This design was run with a modified .lib file in place of the original IHP SG13G2 PDK's. Gate delays, capacitances and power were changed (see the excerpt below), so these are not the results of the original IHP SG13G2. The PDK's .lef, .gds and wire RC files are unchanged.

### config.mk
export PLATFORM = ihp-sg13g2
export DESIGN_NAME = hsk_io_port
export DESIGN_NICKNAME = d
export VERILOG_FILES = /design/src/rtl/hsk_io_port.sv
export SDC_FILE = /design/constraint.sdc
export NUM_CORES = 1
export LEC_CHECK = 0
export BUFFER_PORTS_ARGS = -buffer_cell sg13g2_buf_2
export CORE_MARGIN = 20
export CORE_UTILIZATION = 60
export DETAILED_ROUTE_END_ITERATION = 6
export LIB_FILES = /design/modified/sg13g2_stdcell_typ_1p20V_25C.lib
export PLACE_DENSITY = 0.86
export SETUP_SLACK_MARGIN = 0.2
export SYNTH_ARGS = -nofsm -noshare
export SYNTH_HDL_FRONTEND = slang
export SYNTH_SLANG_ARGS = --single-unit
export TNS_END_PERCENT = 100
### constraint.sdc
create_clock -name g_clk -period 3.1 [get_ports g_clk]
set_input_delay 0.62 -clock g_clk [delete_from_list [all_inputs] [get_ports g_clk]]
set_output_delay 0.62 -clock g_clk [all_outputs]
set_load 0.01 [all_outputs]
### src/rtl/hsk_io_port.sv
// Peripheral end of a four-phase processor handshake. Each accepted request swaps one byte:
// the request byte goes into an RX FIFO and the TX FIFO head is returned on p_bus_in.
module hsk_io_port #(
  parameter int WIDTH = 8,
  parameter int DEPTH = 4
) (
  input  logic                     g_clk,
  input  logic                     g_clr,
  input  logic [WIDTH-1:0]         p_bus_out,
  input  logic                     p_hsk_out,
  output logic [WIDTH-1:0]         p_bus_in,
  output logic                     p_hsk_in,
  input  logic [WIDTH-1:0]         tx_data,
  input  logic                     tx_wr,
  output logic                     tx_full,
  output logic [WIDTH-1:0]         rx_data,
  input  logic                     rx_rd,
  output logic                     rx_empty,
  output logic [$clog2(DEPTH):0]   rx_count,
  output logic                     underrun,
  output logic [1:0]               dbg_state_o
);

  localparam int AW = $clog2(DEPTH);
  localparam int CW = AW + 1;
  localparam logic [CW-1:0] FULL_CNT = CW'(DEPTH);

  typedef enum logic [1:0] {
    ST_IDLE    = 2'd0,
    ST_ACK     = 2'd1,
    ST_RELEASE = 2'd2
  } state_e;

  // Handshake: a request (p_hsk_out=1) seen in IDLE with RX space is accepted on that edge and
  // answered with p_hsk_in=1; p_hsk_in stays high until p_hsk_out is seen low, then stays low
  // for at least the one RELEASE cycle before another request can be accepted.
  state_e             state_q;
  logic               hsk_in_q;
  logic [WIDTH-1:0]   bus_in_q;
  logic               underrun_q;

  logic [WIDTH-1:0]   tx_mem_q [DEPTH];
  logic [AW-1:0]      tx_wptr_q, tx_rptr_q;
  logic [CW-1:0]      tx_cnt_q, tx_cnt_d;
  logic               tx_empty, tx_full_w, tx_push, tx_pop;

  logic [WIDTH-1:0]   rx_mem_q [DEPTH];
  logic [AW-1:0]      rx_wptr_q, rx_rptr_q;
  logic [CW-1:0]      rx_cnt_q, rx_cnt_d;
  logic               rx_empty_w, rx_full_w, rx_push, rx_pop;

  logic               accept;

  assign tx_empty   = (tx_cnt_q == '0);
  assign tx_full_w  = (tx_cnt_q == FULL_CNT);
  assign rx_empty_w = (rx_cnt_q == '0);
  assign rx_full_w  = (rx_cnt_q == FULL_CNT);

  // RX occupancy is taken before any same-cycle pop, so a full FIFO stalls one extra cycle.
  assign accept  = (state_q == ST_IDLE) && p_hsk_out && !rx_full_w;

  assign tx_push = tx_wr && !tx_full_w;
  assign tx_pop  = accept && !tx_empty;
  assign rx_push = accept;
  assign rx_pop  = rx_rd && !rx_empty_w;

  always_comb begin
    tx_cnt_d = tx_cnt_q;
    case ({tx_push, tx_pop})
      2'b10:   tx_cnt_d = tx_cnt_q + CW'(1);
      2'b01:   tx_cnt_d = tx_cnt_q - CW'(1);
      default: tx_cnt_d = tx_cnt_q;
    endcase
  end

  always_comb begin
    rx_cnt_d = rx_cnt_q;
    case ({rx_push, rx_pop})
      2'b10:   rx_cnt_d = rx_cnt_q + CW'(1);
      2'b01:   rx_cnt_d = rx_cnt_q - CW'(1);
      default: rx_cnt_d = rx_cnt_q;
    endcase
  end

  always_ff @(posedge g_clk or posedge g_clr) begin
    if (g_clr) begin
      tx_wptr_q <= '0;
      tx_rptr_q <= '0;
      tx_cnt_q  <= '0;
      rx_wptr_q <= '0;
      rx_rptr_q <= '0;
      rx_cnt_q  <= '0;
    end else begin
      if (tx_push) tx_wptr_q <= tx_wptr_q + AW'(1);
      if (tx_pop)  tx_rptr_q <= tx_rptr_q + AW'(1);
      if (rx_push) rx_wptr_q <= rx_wptr_q + AW'(1);
      if (rx_pop)  rx_rptr_q <= rx_rptr_q + AW'(1);
      tx_cnt_q <= tx_cnt_d;
      rx_cnt_q <= rx_cnt_d;
    end
  end

  // Storage needs no reset: contents are only visible through the pointers.
  always_ff @(posedge g_clk) begin
    if (tx_push) tx_mem_q[tx_wptr_q] <= tx_data;
    if (rx_push) rx_mem_q[rx_wptr_q] <= p_bus_out;
  end

  always_ff @(posedge g_clk or posedge g_clr) begin
    if (g_clr) begin
      state_q    <= ST_IDLE;
      hsk_in_q   <= 1'b0;
      bus_in_q   <= '0;
      underrun_q <= 1'b0;
    end else begin
      case (state_q)
        ST_IDLE: begin
          if (accept) begin
            state_q  <= ST_ACK;
            hsk_in_q <= 1'b1;
            if (tx_empty) begin
              bus_in_q   <= '0;
              underrun_q <= 1'b1;
            end else begin
              bus_in_q <= tx_mem_q[tx_rptr_q];
            end
          end
        end
        ST_ACK: begin
          if (!p_hsk_out) begin
            state_q  <= ST_RELEASE;
            hsk_in_q <= 1'b0;
          end
        end
        ST_RELEASE: begin
          state_q  <= ST_IDLE;
          hsk_in_q <= 1'b0;
        end
        default: begin
          state_q  <= ST_IDLE;
          hsk_in_q <= 1'b0;
        end
      endcase
    end
  end

  assign p_hsk_in    = hsk_in_q;
  assign p_bus_in    = bus_in_q;
  assign underrun    = underrun_q;
  assign tx_full     = tx_full_w;
  assign rx_empty    = rx_empty_w;
  assign rx_count    = rx_cnt_q;
  assign rx_data     = rx_mem_q[rx_rptr_q];
  assign dbg_state_o = state_q;

endmodule

### ihp-sg13g2_excerpts/config.mk
# Excerpt of ihp-sg13g2/config.mk
# A value set with ?= is a default, which the design's own settings replace.
export DONT_USE_CELLS += \
sg13g2_lgcp_1 \
sg13g2_sighold \
sg13g2_slgcp_1 \
sg13g2_dfrbp_2
export IO_PLACER_V ?= Metal2
export IO_PLACER_H ?= Metal3
export CORE_MARGIN ?= 17.5
export PLACE_DENSITY ?= 0.65
export MIN_ROUTING_LAYER    ?= Metal2
export MAX_ROUTING_LAYER    ?= Metal5
### ihp-sg13g2_excerpts/tech.lef
# Excerpt of ihp-sg13g2/lef/sg13g2_tech.lef
LAYER Metal1
  TYPE ROUTING ;
  DIRECTION HORIZONTAL ;
  PITCH 0.42 ;
  WIDTH 0.16 ;
END Metal1
LAYER Metal2
  TYPE ROUTING ;
  DIRECTION VERTICAL ;
  PITCH 0.48 ;
  WIDTH 0.20 ;
END Metal2
LAYER Metal3
  TYPE ROUTING ;
  DIRECTION HORIZONTAL ;
  PITCH 0.42 ;
  WIDTH 0.20 ;
END Metal3
LAYER Metal4
  TYPE ROUTING ;
  DIRECTION VERTICAL ;
  PITCH 0.48 ;
  WIDTH 0.20 ;
END Metal4
LAYER Metal5
  TYPE ROUTING ;
  DIRECTION HORIZONTAL ;
  PITCH 0.42 ;
  WIDTH 0.20 ;
END Metal5
# Excerpt of ihp-sg13g2/lef/sg13g2_stdcell.lef
SITE CoreSite
  CLASS CORE ;
  SIZE 0.48 BY 3.78 ;
END CoreSite
### ihp-sg13g2_excerpts/setRC.tcl
# Excerpt of ihp-sg13g2/setRC.tcl
# kohm/um and pF/um, for estimates until the routed wires are extracted.
set_layer_rc -layer Metal2 -resistance 2.53519E-03 -capacitance 1.69121E-04
set_layer_rc -layer Metal3 -resistance 1.54329E-03 -capacitance 1.82832E-04
set_layer_rc -layer Metal4 -resistance 6.31424E-04 -capacitance 1.66454E-04
set_layer_rc -layer Metal5 -resistance 6.84051E-04 -capacitance 8.57431E-05
set_wire_rc -signal -resistance 2.07259E-03 -capacitance 1.73072E-04
set_wire_rc -clock -resistance 2.48603E-03 -capacitance 1.44812E-04
### ihp-sg13g2_excerpts/modified/cells.lib
/* modified .lib: these are not the original PDK's values */
/* An excerpt, not the whole library; the values are the modified ones that the flow read. Cells:
   for some kinds of gate, the type with the most total area after synthesis (run 1). It also covers
   part of the worst setup path after synthesis (run 1). Some of that path's arcs have their delay
   table, with only the index points near the path's slews and loads. Of an arc's conditions, only
   those that set its delay on the path are kept. The other tables are samples, cut to their first
   index points. Other cells, attributes and tables are omitted. */
/* /design/modified/sg13g2_stdcell_typ_1p20V_25C.lib (modified) */
library (sg13g2_stdcell_typ_1p20V_25C) {
  delay_model : table_lookup;
  capacitive_load_unit (1,pf);
  leakage_power_unit : "1pW";
  time_unit : "1ns";
  voltage_unit : "1V";
  nom_voltage : 1.2;
  power_lut_template (POWER_7x7ds1) {
    variable_1 : input_transition_time;
    variable_2 : total_output_net_capacitance;
  }
  lu_table_template (TIMING_DELAY_7x7ds1) {
    variable_1 : input_net_transition;
    variable_2 : total_output_net_capacitance;
  }
  power_lut_template (passive_POWER_7x1ds1) {
    variable_1 : input_transition_time;
  }
  cell (sg13g2_a21oi_1) {
    area : 9.072;
    cell_leakage_power : 60.6728;
    pin (Y) {
      direction : "output";
      function : "!((A1*A2)+B1)";
      timing () {
        related_pin : "A1";
        timing_sense : negative_unate;
        timing_type : combinational;
        cell_rise (TIMING_DELAY_7x7ds1) {
          index_1 ("0.0186, 0.0966, 0.174");
          index_2 ("0.001, 0.0234");
          values ( \
            "0.0478484, 0.182277", \
            "0.0741008, 0.215385", \
            "0.0884713, 0.243221" \
          );
        }
      }
    }
    pin (A1) {
      direction : "input";
      capacitance : 0.00316462;
    }
    pin (A2) {
      direction : "input";
      capacitance : 0.00320196;
    }
    pin (B1) {
      direction : "input";
      capacitance : 0.0030222;
    }
  }
  cell (sg13g2_and3_1) {
    area : 12.7008;
    cell_leakage_power : 70.3978;
    pin (X) {
      direction : "output";
      function : "(A*B*C)";
      timing () {
        related_pin : "A";
        timing_sense : positive_unate;
        timing_type : combinational;
        cell_rise (TIMING_DELAY_7x7ds1) {
          index_1 ("0.0186, 0.0966");
          index_2 ("0.001, 0.0234");
          values ( \
            "0.123164, 0.226746", \
            "0.166729, 0.271011" \
          );
        }
      }
    }
    pin (A) {
      direction : "input";
      capacitance : 0.00278929;
    }
    pin (B) {
      direction : "input";
      capacitance : 0.00276585;
    }
    pin (C) {
      direction : "input";
      capacitance : 0.00277473;
    }
  }
  cell (sg13g2_buf_1) {
    area : 7.2576;
    cell_leakage_power : 58.468;
    pin (X) {
      direction : "output";
      function : "A";
      timing () {
        related_pin : "A";
        timing_sense : positive_unate;
        timing_type : combinational;
        cell_rise (TIMING_DELAY_7x7ds1) {
          index_1 ("0.0186, 0.0966, 0.174");
          index_2 ("0.001, 0.0234");
          values ( \
            "0.0487069, 0.113009", \
            "0.0813148, 0.146243", \
            "0.101712, 0.167363" \
          );
        }
      }
    }
    pin (A) {
      direction : "input";
      capacitance : 0.00181071;
    }
  }
  cell (sg13g2_dfrbpq_1) {
    area : 48.9888;
    cell_leakage_power : 239.943;
    pin (Q) {
      direction : "output";
      function : "IQ";
      timing () {
        related_pin : "CLK";
        timing_sense : non_unate;
        timing_type : rising_edge;
        cell_rise (TIMING_DELAY_7x7ds1) {
          index_1 ("0.0186, 0.0966, 0.174");
          index_2 ("0.001, 0.0234, 0.039");
          values ( \
            "0.139118, 0.197185, 0.235736", \
            "0.172556, 0.231135, 0.269789", \
            "0.195401, 0.253873, 0.292517" \
          );
        }
      }
    }
    pin (CLK) {
      direction : "input";
      capacitance : 0.00213265;
      internal_power () {
        rise_power (passive_POWER_7x1ds1) {
          index_1 ("0.0186, 0.0966");
          values ( \
            "0.00817463, 0.00788877" \
          );
        }
      }
    }
    pin (D) {
      direction : "input";
      capacitance : 0.00109311;
    }
    pin (RESET_B) {
      direction : "input";
      capacitance : 0.00391673;
    }
    ff (IQ,IQN) {
      clear : "RESET_B'";
      clocked_on : "CLK";
      next_state : "D";
    }
  }
  cell (sg13g2_inv_1) {
    area : 5.4432;
    cell_leakage_power : 54.8128;
    pin (Y) {
      direction : "output";
      function : "!(A)";
      timing () {
        related_pin : "A";
        timing_sense : negative_unate;
        timing_type : combinational;
        cell_rise (TIMING_DELAY_7x7ds1) {
          index_1 ("0.0186, 0.0966");
          index_2 ("0.001, 0.0234, 0.039");
          values ( \
            "0.0146009, 0.0602768, 0.0909773", \
            "0.0282817, 0.0904391, 0.122363" \
          );
        }
      }
    }
    pin (A) {
      direction : "input";
      capacitance : 0.00289612;
    }
  }
  cell (sg13g2_mux2_1) {
    area : 18.144;
    cell_leakage_power : 103.462;
    pin (X) {
      direction : "output";
      function : "(!S*A0)+(S*A1)";
      timing () {
        related_pin : "S";
        timing_sense : negative_unate;
        timing_type : combinational;
        when : "(A0 * !A1)";
        cell_fall (TIMING_DELAY_7x7ds1) {
          index_1 ("0.0966, 0.174, 0.3294");
          index_2 ("0.001, 0.0234, 0.039");
          values ( \
            "0.22187, 0.307016, 0.353777", \
            "0.249313, 0.334307, 0.381261", \
            "0.288679, 0.373794, 0.420619" \
          );
        }
      }
      internal_power () {
        related_pin : "S";
        rise_power (POWER_7x7ds1) {
          index_1 ("0.0186, 0.0966, 0.174");
          index_2 ("0.001, 0.0234");
          values ( \
            "0.0106198, 0.0110651", \
            "0.010513, 0.0109357", \
            "0.0104764, 0.0108163" \
          );
        }
      }
    }
    pin (A0) {
      direction : "input";
      capacitance : 0.00247469;
    }
    pin (A1) {
      direction : "input";
      capacitance : 0.0025673;
    }
    pin (S) {
      direction : "input";
      capacitance : 0.00449478;
    }
  }
  cell (sg13g2_nand2_1) {
    area : 7.2576;
    cell_leakage_power : 52.8096;
    pin (Y) {
      direction : "output";
      function : "!(A*B)";
    }
    pin (A) {
      direction : "input";
      capacitance : 0.00291479;
    }
    pin (B) {
      direction : "input";
      capacitance : 0.0030079;
    }
  }
  cell (sg13g2_nand2_2) {
    area : 10.8864;
    pin (Y) {
      direction : "output";
      function : "!(A*B)";
      timing () {
        related_pin : "A";
        timing_sense : negative_unate;
        timing_type : combinational;
        cell_fall (TIMING_DELAY_7x7ds1) {
          index_1 ("0.0186, 0.0966, 0.174");
          index_2 ("0.001, 0.0468");
          values ( \
            "0.033866, 0.156754", \
            "0.0593703, 0.20726", \
            "0.0737605, 0.251128" \
          );
        }
      }
    }
    pin (A) {
      direction : "input";
      capacitance : 0.00564754;
    }
    pin (B) {
      direction : "input";
      capacitance : 0.00577026;
    }
  }
  cell (sg13g2_nand2b_2) {
    area : 14.5152;
    pin (Y) {
      direction : "output";
      function : "!(!A_N*B)";
      timing () {
        related_pin : "B";
        timing_sense : negative_unate;
        timing_type : combinational;
        cell_fall (TIMING_DELAY_7x7ds1) {
          index_1 ("0.0186, 0.0966");
          index_2 ("0.001, 0.0468");
          values ( \
            "0.0335457, 0.157497", \
            "0.059229, 0.207859" \
          );
        }
      }
    }
    pin (A_N) {
      direction : "input";
      capacitance : 0.00222168;
    }
    pin (B) {
      direction : "input";
      capacitance : 0.00567182;
    }
  }
  cell (sg13g2_nor2_2) {
    area : 10.8864;
    pin (Y) {
      direction : "output";
      function : "!(A+B)";
      timing () {
        related_pin : "B";
        timing_sense : negative_unate;
        timing_type : combinational;
        cell_rise (TIMING_DELAY_7x7ds1) {
          index_1 ("0.0186, 0.0966");
          index_2 ("0.001, 0.0234, 0.039");
          values ( \
            "0.0372731, 0.119181, 0.17397", \
            "0.0619019, 0.15989, 0.21591" \
          );
        }
      }
    }
    pin (A) {
      direction : "input";
      capacitance : 0.00539709;
    }
    pin (B) {
      direction : "input";
      capacitance : 0.00521202;
    }
  }
  cell (sg13g2_nor3_1) {
    area : 9.072;
    cell_leakage_power : 52.2963;
    pin (Y) {
      direction : "output";
      function : "!(A+B+C)";
    }
    pin (A) {
      direction : "input";
      capacitance : 0.00280021;
    }
    pin (B) {
      direction : "input";
      capacitance : 0.0028107;
    }
    pin (C) {
      direction : "input";
      capacitance : 0.00269585;
    }
  }
  cell (sg13g2_nor3_2) {
    area : 16.3296;
    pin (Y) {
      direction : "output";
      function : "!(A+B+C)";
      timing () {
        related_pin : "C";
        timing_sense : negative_unate;
        timing_type : combinational;
        cell_rise (TIMING_DELAY_7x7ds1) {
          index_1 ("0.0966, 0.174");
          index_2 ("0.001, 0.0468, 0.078");
          values ( \
            "0.0834329, 0.339407, 0.504947", \
            "0.100549, 0.376138, 0.541609" \
          );
        }
      }
    }
    pin (A) {
      direction : "input";
      capacitance : 0.00535651;
    }
    pin (B) {
      direction : "input";
      capacitance : 0.00534917;
    }
    pin (C) {
      direction : "input";
      capacitance : 0.00518182;
    }
  }
  cell (sg13g2_o21ai_1) {
    area : 9.072;
    cell_leakage_power : 82.316;
    pin (Y) {
      direction : "output";
      function : "!((A1+A2)*B1)";
      timing () {
        related_pin : "A1";
        timing_sense : negative_unate;
        timing_type : combinational;
        cell_rise (TIMING_DELAY_7x7ds1) {
          index_1 ("0.0186, 0.0966, 0.174");
          index_2 ("0.001, 0.0234");
          values ( \
            "0.0594889, 0.199028", \
            "0.08486, 0.227868", \
            "0.101357, 0.252551" \
          );
        }
      }
      internal_power () {
        related_pin : "B1";
        rise_power (POWER_7x7ds1) {
          index_1 ("0.0186, 0.0966");
          index_2 ("0.001, 0.0234");
          values ( \
            "0.00189875, 0.00247455", \
            "0.0017268, 0.00220992" \
          );
        }
      }
    }
    pin (A1) {
      direction : "input";
      capacitance : 0.00337155;
    }
    pin (A2) {
      direction : "input";
      capacitance : 0.0033406;
    }
    pin (B1) {
      direction : "input";
      capacitance : 0.00320963;
    }
  }
  cell (sg13g2_or2_1) {
    area : 9.072;
    cell_leakage_power : 56.2985;
    pin (X) {
      direction : "output";
      function : "(A+B)";
      timing () {
        related_pin : "A";
        timing_sense : positive_unate;
        timing_type : combinational;
        cell_rise (TIMING_DELAY_7x7ds1) {
          index_1 ("0.0186, 0.0966");
          index_2 ("0.001, 0.0234");
          values ( \
            "0.0653854, 0.141916", \
            "0.108495, 0.185632" \
          );
        }
      }
    }
    pin (A) {
      direction : "input";
      capacitance : 0.00195031;
    }
    pin (B) {
      direction : "input";
      capacitance : 0.00181472;
    }
  }
  cell (sg13g2_tiehi) {
    area : 7.2576;
    cell_leakage_power : 29.6137;
    pin (L_HI) {
      direction : "output";
      function : "1";
    }
  }
  cell (sg13g2_xnor2_1) {
    area : 14.5152;
    cell_leakage_power : 142.18;
    pin (Y) {
      direction : "output";
      function : "!(A^B)";
      timing () {
        related_pin : "A";
        timing_sense : non_unate;
        timing_type : combinational;
        cell_rise (TIMING_DELAY_7x7ds1) {
          index_1 ("0.0186, 0.0966, 0.174");
          index_2 ("0.001, 0.0234, 0.039");
          values ( \
            "0.0728908, 0.249796, 0.370305", \
            "0.109797, 0.292901, 0.413898", \
            "0.132723, 0.330132, 0.452174" \
          );
        }
      }
    }
    pin (A) {
      direction : "input";
      capacitance : 0.00466609;
    }
    pin (B) {
      direction : "input";
      capacitance : 0.0042233;
    }
  }
}
The following results are with the modified .lib, not the original.
[Use of the excerpt's cells after synthesis (run 1)]
Cells by type
  dfrbpq_1: count 89, total area 4360.0 sq um
  mux2_1: count 66, total area 1197.5 sq um
  o21ai_1: count 12, total area 108.9 sq um
  xnor2_1: count 7, total area 101.6 sq um
  inv_1: count 17, total area 92.5 sq um
  nand2_1: count 11, total area 79.8 sq um
  buf_1: count 8, total area 58.1 sq um
  a21oi_1: count 6, total area 54.4 sq um
  nor3_1: count 6, total area 54.4 sq um
  nor3_2: count 3, total area 49.0 sq um
  and3_1: count 2, total area 25.4 sq um
  nand2_2: count 2, total area 21.8 sq um
  nor2_2: count 2, total area 21.8 sq um
  nand2b_2: count 1, total area 14.5 sq um
  or2_1: count 1, total area 9.1 sq um
  tiehi: count 1, total area 7.3 sq um
  types not in the excerpt (14): count 55, total area 1030.5 sq um
  total: count 289, total area 7286.6 sq um

[Cell delays on the worst setup path before layout (run 1)]
OpenSTA, ideal clock, no wires.
Launch
  path kind: input to register
  input arrival: 0.6200 ns
Arcs
  nand2b_2: pins B->Y, transitions rise->fall, input transition 0.0000 ns, fanout 2, load 0.0068 pF, arc delay 0.0425 ns, arrival at the output 0.6625 ns
  nor2_2: pins B->Y, transitions fall->rise, input transition 0.0454 ns, fanout 6, load 0.0211 pF, arc delay 0.1242 ns, arrival at the output 0.7866 ns
  nand2_2: pins A->Y, transitions rise->fall, input transition 0.1276 ns, fanout 5, load 0.0176 pF, arc delay 0.1230 ns, arrival at the output 0.9097 ns
  nor3_2: pins C->Y, transitions fall->rise, input transition 0.0979 ns, fanout 8, load 0.0363 pF, arc delay 0.2812 ns, arrival at the output 1.1909 ns
  mux2_1: pins S->X, transitions rise->fall, input transition 0.3134 ns, fanout 1, load 0.0011 pF, arc delay 0.2850 ns, arrival at the output 1.4759 ns
At the end point
  arrival: 1.4759 ns
  data required time: 2.9893 ns
  path slack: 1.5134 ns

The following results are with the modified .lib, not the original.
==> metrics.md, run 1 <==
| Metric | Value |
|---|---|
| Clk pwr share | `0.169` |
| Largest cells by area after synthesis | `dfrbpq_1 (60%), mux2_1 (16%), mux4_1 (8.4%)` |
| Setup TNS | `0 ns` |
| Peak VDD IR | `0.00605 V` |
| Post-DP HPWL | `slightly above 8 mm` |
| Synthesis-to-layout area growth | `17.4%` |
| Gr usage total | `0.0700` |
| CP max stage cell | `mux4_1` |
| Initial antenna violation count | `0` |
| Number of diodes | `0` |
| #FFs+latches synth | `89` |
| Syn Std Cell Area | `7290 µm²` |
| Total Nets Final | `434` |
| Largest net degree at the start of global routing | `17` |
| Simple-Gate Fraction of Synth Area | `0.0692` |
| Post-synth top cells | `dfrbpq_1 (89), mux2_1 (66), inv_1 (17)` |
| Syn avg cell area | `~25 µm²` |
| Max-slew headroom | `0.767` |
| Fin Hold WS | `roughly 0.26 ns` |
| Part of the power in registers | `0.511` |
| Final WL | `10.9 mm` |
| # port buffers | `between 40 and 50` |
| Power density over the cells | `445 nW/µm²` |
| Max H-tree Level | `4` |
| WP buf/inv | `2` |
| Post-route antenna net violation count | `0` |
| Cts hold-fix bufs | `0` |
| DR top layer | `Metal5` |
| Die area | `22,600 µm²` |
| Crit-path cells | `buf_1 > mux4_1 > buf_2` |
| Post-CTS setup buffer count | `0` |
| Routed WL per cell | `26.1 µm` |
| Final min period | `1.92 ns` |
| 1st-iter DRT viols | `88` |
| CTS Sinks | `89` |
| Worst-path maximum fanout | `6` |
| Critical path arrival | `1.30 ns` |
| TritonCTS Buffers | `17` |
| Max Slew Vio Count | `0` |
| CP delay by family, top | `buffers and inverters` |
| Design Area, Final | `8550 µm²` |
| Count leader, synth | `dfrbpq_1` |
| Worst-path clk slew | `0.03 ns` |
| CTS Root Cell | `buf_4` |
| First-pass GRT wire length | `17.3 mm` |
| Starting density of the core | `0.626` |
| Required @ worst endpoint | `roughly 2.5 ns` |
| Die width | `150 µm` |
| Number of global-route vias before repair | `between 2,000 and 3,000` |
| Failing checks | `fanout limit` |
| Leak Pwr | `around 130 nW` |
| Primary FF master, synth | `dfrbpq_1` |
| Worst skew pair latency | `approximately 0.30 ns` |
| Compound-Gate Fraction of Synth Area | `0.0331` |
| Cell Rows | `28` |
| Routability Congestion | `0.498` |
| Largest area contributor in the netlist | `dfrbpq_1` |
| Max-Cap Viols | `0` |
| Max-fanout violation count | `1` |
| Switching part of the total power | `0.235` |
| Main combinational cell family by area after synthesis | `multiplexers` |
| Seq/Total Area, Yosys | `0.598` |
| Ys Warns | `1` |
| Ports | `46` |
| Slowest stage delay, CP | `0.38 ns` |
| Final Setup Violations | `0` |
| Cell variety after synth | `30` |
| Vias/cell | `5.72` |
| Metal2 wire length | `6.12 mm` |
| Max Clock Freq | `between 500 and 600 MHz` |
| Post-synthesis mux area share | `0.248` |
| Dpl cell area | `8100 µm²` |
| Element type at the critical path end | `primary output` |
| DR DRC count | `0` |
| Clock skew | `around 0.0032 ns` |
| CP Launch Type | `register` |
| Outcome | `finished with violations` |
| Die H | `150 µm` |
| DR vias | `2,391` |
| Core area | `11,600 µm²` |
| Clk buf depth | `2` |
| Slew @ Worst Pin | `between 0.5 and 0.6 ns` |
| Metal4 routed wirelength | `approximately 89 µm` |
| Post-synth top area share | `0.598` |
| Grt ovf | `0` |
| WL Metal3 | `4.69 mm` |
| Net Switching | `0.895 mW` |
| Layout cell share with drive strength beyond 1 | `0.184` |
| Syn Inst Count | `289` |
| Resize count post-CTS | `0` |
| Tcrit/Tclk final | `0.620` |
| Combinational share of power | `0.321` |
| First drt pass iteration count | `4` |
| Final hold vios | `0` |
| Setup CP Type | `register to primary output` |
| CTS tree | `built` |
| Number of tap cells inserted | `0` |
| Cell Int Power | `roughly 2.9 mW` |
| Xor and xnor area share after synthesis | `0.0179` |
| RSZ-0062 raised after global routing | `no` |
| Worst Hold Class | `register to register` |
-- cell type report --
type | count | area (µm²)
clock buffers | 24 | 455
fillers | 461 | 3080
inverters | 17 | 92.5
multi-input cells | 167 | 2680
flip-flops and latches | 89 | 4360
tie cells | 64 | 464
repair buffers | 57 | 495
-- registers in the layout, indices dropped and copies added, names as in the netlist --
name         flops
tx_mem_q        32
p_bus_in         8
rx_wptr_q        2
tx_cnt_q         3
rx_count         3
tx_rptr_q        2
rx_rptr_q        2
tx_wptr_q        2
rx_mem_q        32
dbg_state_o      2
underrun         1
-- worst min-delay path: stages, from the launching register on --
cell	delay [ns]
dfrbpq_1	0.15
nand2_1	0.04
o21ai_1	0.04
-- cell families after synthesis --
group                  Yosys count
buffers and inverters           32
flip-flops                      89
XOR/XNOR                         9
AND/OR/NAND/NOR                 52
multiplexers                    82
AO/OA/AOI/OAI                   24
other                            1
-- layer usage --
| metal | GRT usage | vias up |
|---|---|---|
| Metal1 | - | 1300 |
| Metal5 | 0 | - |
| Metal4 | 0.000208 | 4 |
| Metal2 | 0.178 | 1065 |
| Metal3 | 0.109 | 22 |
-- through the flow --
| stage | power, mW | std cells | util | setup slack, ns |
|---|---|---|---|---|
| floorplan | 2.85 | 352 | - | 1.51 |
| global placement | 3.14 | 394 | 0.696 | 1.10 |
| detailed placement | 3.19 | 394 | 0.696 | 1.10 |
| CTS | 3.85 | 418 | 0.735 | 1.16 |
| global route | 4.02 | 418 | 0.735 | 1.08 |
| finish | 3.81 | 418 | 0.735 | 1.18 |
-- worst paths after layout --
| path | start | end | slack [ns] | cells past startpoint |
|---|---|---|---|---|
| max | rx_rptr_q[0]$_DFFE_PP0P_ | rx_data[2] | 1.18 | 3 |
| max in group asynchronous | g_clr | p_bus_in[1]$_DFFE_PP0P_ | 2.33 | 3 |
| min in group asynchronous | g_clr | dbg_state_o[1]$_DFFE_PP0P_ | 0.52 | 2 |
| max reg2reg | dbg_state_o[0]$_DFFE_PP0P_ | rx_mem_q[2][7]$_DFFE_PP_ | 1.55 | 5 |
| min reg2reg | p_bus_in[6]$_DFFE_PP0P_ | p_bus_in[6]$_DFFE_PP0P_ | 0.26 | 2 |
| min | p_bus_in[6]$_DFFE_PP0P_ | p_bus_in[6]$_DFFE_PP0P_ | 0.26 | 2 |
-- cells in the final DEF, fill, tap and decap left out, drive strengths merged --
cell	n
buf	81
o21ai	12
xor2	2
nor2b	3
nor2	7
inv	17
a21oi	6
tiehi	64
nand2	13
or2	1
dfrbpq	89
nand2b	4
a21o	3
xnor2	7
a221oi	2
nand3b	4
and4	1
and3	2
nand3	6
and2	2
mux4	16
a22oi	1
mux2	66
nor3	9
-- power by group through the flow --
stage	logic, mW	clock network [mW]	registers, mW
after floorplan	0.993	0	1.86
after global placement	1.20	0	1.94
after detailed placement	1.23	0	1.96
after CTS	1.24	0.656	1.95
after global routing	1.33	0.698	1.99
final	1.22	0.641	1.94
No activity file was read; power rests on OpenSTA's default activity.
==> run 2: changes to the inputs <==
- ABC_AREA: not set -> 1
- CORE_UTILIZATION: 60 -> 58
- PLACE_DENSITY: 0.86 -> 0.84
- clock period: 3.1 -> 1.93 ns (I/O delays scaled with it)
The following results are with the modified .lib, not the original.
==> run 2 against run 1 <==
Effect of this change:
- the flow still finishes with violations (fanout limit)
- worst setup slack got worse by 0.82 ns
- clock power increased by 59%
- synthesized cell count grew 63%
- combinational power rose by 57%
- first-iteration DRC count increased by 80%
- sequential power rose by 60%
- critical path depth up 4
- synthesized area is 4.1% higher
- worst hold slack worse by 0.036 ns
- highest routed layer unchanged
==> metrics.md, run 2 <==
| Metric | Value |
|---|---|
| Cell Rows | `29` |
| Most frequent cells in the layout | `o21ai_1 (119), dfrbpq_1 (89), inv_1 (82), nand2_1 (69), tiehi (64)` |
| Starting density of the core | `0.608` |
| Core area | `approximately 12,000 µm²` |
| TritonCTS Buffers | `17` |
| Clk buf depth | `2` |
| Ys Warns | `1` |
| First-pass GRT wire length | `21.4 mm` |
| Crit-path cells | `buf_1 > buf_2 > buf_1 > a21oi_1 > o21ai_1 > o21ai_1 > buf_2` |
| Fill count | `589` |
| Post-route antenna net violation count | `0` |
| Required @ worst endpoint | `1.54 ns` |
| Number of tap cells inserted | `0` |
| Fin Hold WS | `0.225 ns` |
| Final WL | `13.1 mm` |
| Setup TNS | `0 ns` |
| Final hold vios | `0` |
| Max H-tree Level | `4` |
| Vias/cell | `5.50` |
| Syn Inst Count | `472` |
| Design Area, Final | `8910 µm²` |
| First drt pass iteration count | `4` |
| Grt ovf | `0` |
| Max-fanout violation count | `1` |
| Element type at the critical path end | `primary output` |
| Post-synth top cells | `o21ai_1 (119), dfrbpq_1 (89), inv_1 (82)` |
| Syn avg cell area | `roughly 16 µm²` |
| Setup CP Type | `register to primary output` |
| Slowest stage delay, CP | `about 0.20 ns` |
| CP max stage cell | `dfrbpq_1` |
| Worst skew pair latency | `0.30 ns` |
| Syn Std Cell Area | `7580 µm²` |
| Largest cells by area after synthesis | `dfrbpq_1 (57%), o21ai_1 (14%), nand2_1 (6.6%)` |
| Tcrit/Tclk final | `0.813` |
| Power density over the cells | `676 nW/µm²` |
| DR vias | `3,402` |
| CTS Root Cell | `buf_4` |
| CP delay by family, top | `buffers and inverters` |
| Die H | `154 µm` |
| Primary FF master, synth | `dfrbpq_1` |
| Max-Cap Viols | `0` |
| Layout cell share with drive strength beyond 1 | `0.144` |
| Largest net degree at the start of global routing | `17` |
| Post-synth top area share | `0.575` |
| Max-slew headroom | `0.883` |
| CTS tree | `built` |
| Final Setup Violations | `0` |
| Slew @ Worst Pin | `0.293 ns` |
| Die width | `154 µm` |
| Routed WL per cell | `21.1 µm` |
| Worst Hold Class | `primary input to register` |
| Max Slew Vio Count | `0` |
| CP Launch Type | `register` |
| DR DRC count | `0` |
| Worst-path maximum fanout | `6` |
| Final min period | `~1.6 ns` |
| Outcome | `finished with violations` |
| Peak VDD IR | `0.00602 V` |
| 1st-iter DRT viols | `about 160` |
| Total Nets Final | `roughly 640` |
| Ports | `46` |
| Routability Congestion | `0.524` |
| Die area | `23,800 µm²` |
| # port buffers | `45` |
| Synthesis-to-layout area growth | `17.5%` |
| Leak Pwr | `142 nW` |
| WP buf/inv | `4` |
| Cts hold-fix bufs | `0` |
| Count leader, synth | `o21ai_1` |
| Critical path arrival | `1.18 ns` |
| Cell variety after synth | `22` |
| CTS Sinks | `89` |
| Number of global-route vias before repair | `approximately 3,500` |
| Worst-path clk slew | `0.03 ns` |
| Failing checks | `fanout limit` |
| RSZ-0062 raised after global routing | `no` |
| Dpl cell area | `8460 µm²` |
| Post-DP HPWL | `10.3 mm` |
| #FFs+latches synth | `89` |
| Initial antenna violation count | `0` |
| Gr usage total | `0.0798` |
| Most common cell after layout, fill and taps aside | `o21ai_1` |
| Power after layout | `6.03 mW` |
| Number of diodes | `0` |
| Final core occ | `0.715` |
| Seq/Total Area, Yosys | `0.575` |
| Largest area contributor in the netlist | `dfrbpq_1` |
| Max Clock Freq | `637 MHz` |
| Clock skew | `0.00371 ns` |
==> run 2: final cells by class <==
cell class,instances,area (µm²),share of cell area
tie,64,464,0.0521
multi-input combinational,281,2530,0.284
clock buffer,24,455,0.0511
sequential,89,4360,0.489
inverter,82,446,0.0501
timing repair buffer,79,657,0.0737
==> run 2: report_power, final <==
part           internal [mW]  switching (mW)
clock network          0.641           0.379
registers               2.77           0.325
logic                  0.746            1.16
total                   4.16            1.86
==> run 2: metal layers <==
layer   up-vias  wire, µm  track usage
Metal5        -        12            0
Metal4        2       499      0.00116
Metal3       93      5600        0.125
Metal2     1500      6960        0.203
Metal1     1807         -            -
==> run 2: final timing paths <==
check | from | end | slack (ns) | cells past startpoint
max in group asynchronous | g_clr | tx_rptr_q[0]$_DFFE_PP0P_ | 1.16 | 4
min in group asynchronous | g_clr | rx_count[2]$_DFFE_PP0P_ | 0.36 | 2
setup reg to reg | rx_count[0]$_DFFE_PP0P_ | rx_mem_q[1][4]$_DFFE_PP_ | 0.55 | 9
hold reg to reg | tx_mem_q[3][1]$_DFFE_PP_ | tx_mem_q[3][1]$_DFFE_PP_ | 0.25 | 2
setup / recovery | rx_rptr_q[0]$_DFFE_PP0P_ | rx_data[7] | 0.36 | 7
hold / removal | p_hsk_out | dbg_state_o[1]$_DFFE_PP0P_ | 0.23 | 2
==> run 2: repair_timing <==
action,in CTS,in global routing
gates resized for setup,0,1
endpoints found under the setup margin,0,1
setup buffers,0,0
hold endpoints to repair,0,0
==> run 2: logic make-up (layout without fill, tap and decap cells) <==
kind of cell,after synthesis,count (layout),synth area share
buf+inv,101,185,0.0904
mux,5,5,0.0120
compound gates,153,153,0.184
simple gates,114,114,0.120
xor+xnor,9,9,0.0172
flops,89,89,0.575
other cells,1,64,0.000957
==> run 2: worst register-to-register path: cells and delay by family (launching register included) <==
| kind | cells | stage delay, ns |
|---|---|---|
| and+or+nand+nor | 6 | 0.80 |
| buffers and inverters | 2 | 0.23 |
| DFF | 1 | 0.20 |
| AOI/OAI and AO/OA | 1 | 0.04 |
==> run 2: through the flow <==
stage                     worst slack [ns]  instances
after CTS                            0.299        619
final                                0.360        619
after global routing                 0.210        619
after floorplan                      0.722        535
after global placement               0.374        595
after detailed placement             0.332        595
==> run 3: changes to the inputs <==
- clock period: 1.93 -> 1.6 ns (I/O delays scaled with it)
The following results are with the modified .lib, not the original.
==> run 3 against run 2 <==
Effect of this change:
- critical path type unchanged
- die area is the same
- worst hold slack lost 0.073 ns
- total power grew 22%
- flip-flop and latch count is the same
- count of clock-buffer cells in the layout is the same
- sequential share of layout area shrank 0.30 points
- critical path depth shrank 2
- the flow still finishes with violations (fanout limit)
- wire length grew 0.63%
- via count grew 1.1%
- highest routed layer unchanged
==> metrics.md, run 3 (synthesis gave the netlist of run 2 again) <==
| Metric | Value |
|---|---|
| Max-slew headroom | `0.908` |
| Metal2 wire length | `6.82 mm` |
| 1st-iter DRT viols | `147` |
| Cell Rows | `29` |
| Synthesis-to-layout area growth | `18.3%` |
| Core area | `12,500 µm²` |
| WP buf/inv | `2` |
| Design Area, Final | `between 8000 and 9000 µm²` |
| Largest net degree at the start of global routing | `17` |
| CTS tree | `built` |
| # port buffers | `45` |
| CTS Sinks | `just under 90` |
| Vias/cell | `5.51` |
| Grt ovf | `0` |
| Die width | `154 µm` |
| Grt Metal4 use | `0.000386` |
| Clk buf depth | `2` |
| Metal3 usage | `0.130` |
| Max Clock Freq | `approximately 770 MHz` |
| Max H-tree Level | `4` |
| Final hold vios | `0` |
| DR vias | `about 3,400` |
| CP dominant cell by count | `o21ai_1` |
| Worst-path maximum fanout | `6` |
| Gr usage total | `0.0787` |
| Final setup margin | `0.296 ns` |
| Area occupied by multi-input gates | `approximately 2500 µm²` |
| TritonCTS Buffers | `17` |
| Die H | `154 µm` |
| Worst-path clk slew | `about 0.03 ns` |
| Worst skew pair latency | `0.30 ns` |
| Metal2 usage | `0.192` |
| Failing checks | `fanout limit` |
| Most frequent cells in the layout | `o21ai_1 (119), dfrbpq_1 (88), inv_1 (82), nand2_1 (68), tiehi (64)` |
| Clock skew | `0.00539 ns` |
| CP Launch Type | `register` |
| Die area | `23,800 µm²` |
| Number of diodes | `0` |
| Tcrit/Tclk final | `0.815` |
| Setup TNS | `0 ns` |
| Cts hold-fix bufs | `0` |
| Element type at the critical path end | `primary output` |
| Max-Cap Viols | `0` |
| Post-route insts no fill | `624` |
| Final WL | `13.2 mm` |
| Setup CP Type | `register to primary output` |
| Number of global-route vias before repair | `3,490` |
| WL Metal3 | `5.90 mm` |
| Final Setup Violations | `0` |
| Dpl cell area | `around 8500 µm²` |
| Post-route antenna net violation count | `0` |
| Starting density of the core | `0.608` |
| Layout cell share with drive strength beyond 1 | `0.155` |
| Crit-path cells | `buf_1 > a21oi_1 > o21ai_1 > o21ai_1 > buf_2` |
| Fin Hold WS | `0.152 ns` |
| Ports | `46` |
| DR DRC count | `0` |
| Fill count | `578` |
| CP delay by family, top | `buffers and inverters` |
| Required @ worst endpoint | `around 1.3 ns` |
| Gr busiest metal | `Metal2` |
| Routed WL per cell | `21.1 µm` |
| CTS Root Cell | `buf_4` |
| Metal4 routed wirelength | `roughly 430 µm` |
| Max-fanout violation count | `1` |
| Max Slew Vio Count | `0` |
| Initial antenna violation count | `0` |
| Placed cells | `597` |
| RSZ-0062 raised after global routing | `no` |
| Total Nets Final | `640` |
| Number of tap cells inserted | `0` |
| Place WS | `around 0.2 ns` |
| CP max stage cell | `dfrbpq_1` |
| First drt pass iteration count | `4` |
| Critical path arrival | `roughly 0.98 ns` |
| Register Area | `4360 µm²` |
| Post-DP HPWL | `10.0 mm` |
| Outcome | `finished with violations` |
| Most common cell after layout, fill and taps aside | `o21ai_1` |
| Worst Hold Class | `primary input to register` |
| Peak VDD IR | `0.0114 V` |
| First-pass GRT wire length | `21.3 mm` |
| Routability Congestion | `0.516` |
| Power density over the cells | `818 nW/µm²` |
| Slew @ Worst Pin | `0.231 ns` |
| Slowest stage delay, CP | `between 0.2 and 0.25 ns` |
| Leak Pwr | `141 nW` |
| Final min period | `1.30 ns` |
-- run 3: cell types whose count changed in the layout (fill, tap and decap cells not counted) --
cell	delta
buf_2	+5
buf_1	-1
buf_4	+1
dfrbpq_1	-1
dfrbpq_2	+1
nand2_1	-1
nand2_2	+1
-- run 3: metrics by stage --
step / util / power, mW
5_1_grt: 0.719 / 7.83
4_1_cts: 0.717 / 7.33
2_1_floorplan: - / 5.24
6_report: 0.719 / 7.34
3_5_place_dp: 0.680 / 6.05
3_3_place_gp: 0.680 / 5.90
-- run 3: timing repair --
action | in CTS | in global routing
pin swaps | 0 | 1
setup endpoints to repair | 5 | 9
setup buffers | 0 | 3
gates resized for setup | 2 | 4
-- run 3: area by class of cell --
type / instances / area share
sequential: 89 / 0.486
multi-input combinational: 281 / 0.283
timing repair buffer: 84 / 0.0791
tie: 64 / 0.0518
clock buffer: 24 / 0.0508
inverter: 82 / 0.0497
-- run 3: worst paths after layout --
check / start / endpoint / slack, ns / cells past startpoint
setup reg to reg: tx_cnt_q[0]$_DFFE_PP0P_ / tx_mem_q[1][1]$_DFFE_PP_ / 0.35 / 7
hold / removal: p_hsk_out / dbg_state_o[1]$_DFFE_PP0P_ / 0.15 / 2
min in group asynchronous: g_clr / dbg_state_o[1]$_DFFE_PP0P_ / 0.29 / 2
max in group asynchronous: g_clr / p_bus_in[5]$_DFFE_PP0P_ / 1.05 / 3
setup / recovery: rx_rptr_q[1]$_DFFE_PP0P_ / rx_data[0] / 0.30 / 5
hold reg to reg: rx_mem_q[3][4]$_DFFE_PP_ / rx_mem_q[3][4]$_DFFE_PP_ / 0.25 / 2
-- run 3: routing by layer --
layer,part of all wire,vias up
Metal1,-,1816
Metal2,0.52,1533
Metal3,0.45,87
Metal4,0.033,2
Metal5,0.00023,-
-- run 3: power by group --
group / internal [mW] / switching [mW]
clock: 0.774 / 0.475
sequential: 3.35 / 0.394
combinational: 0.929 / 1.42
total: 5.05 / 2.29
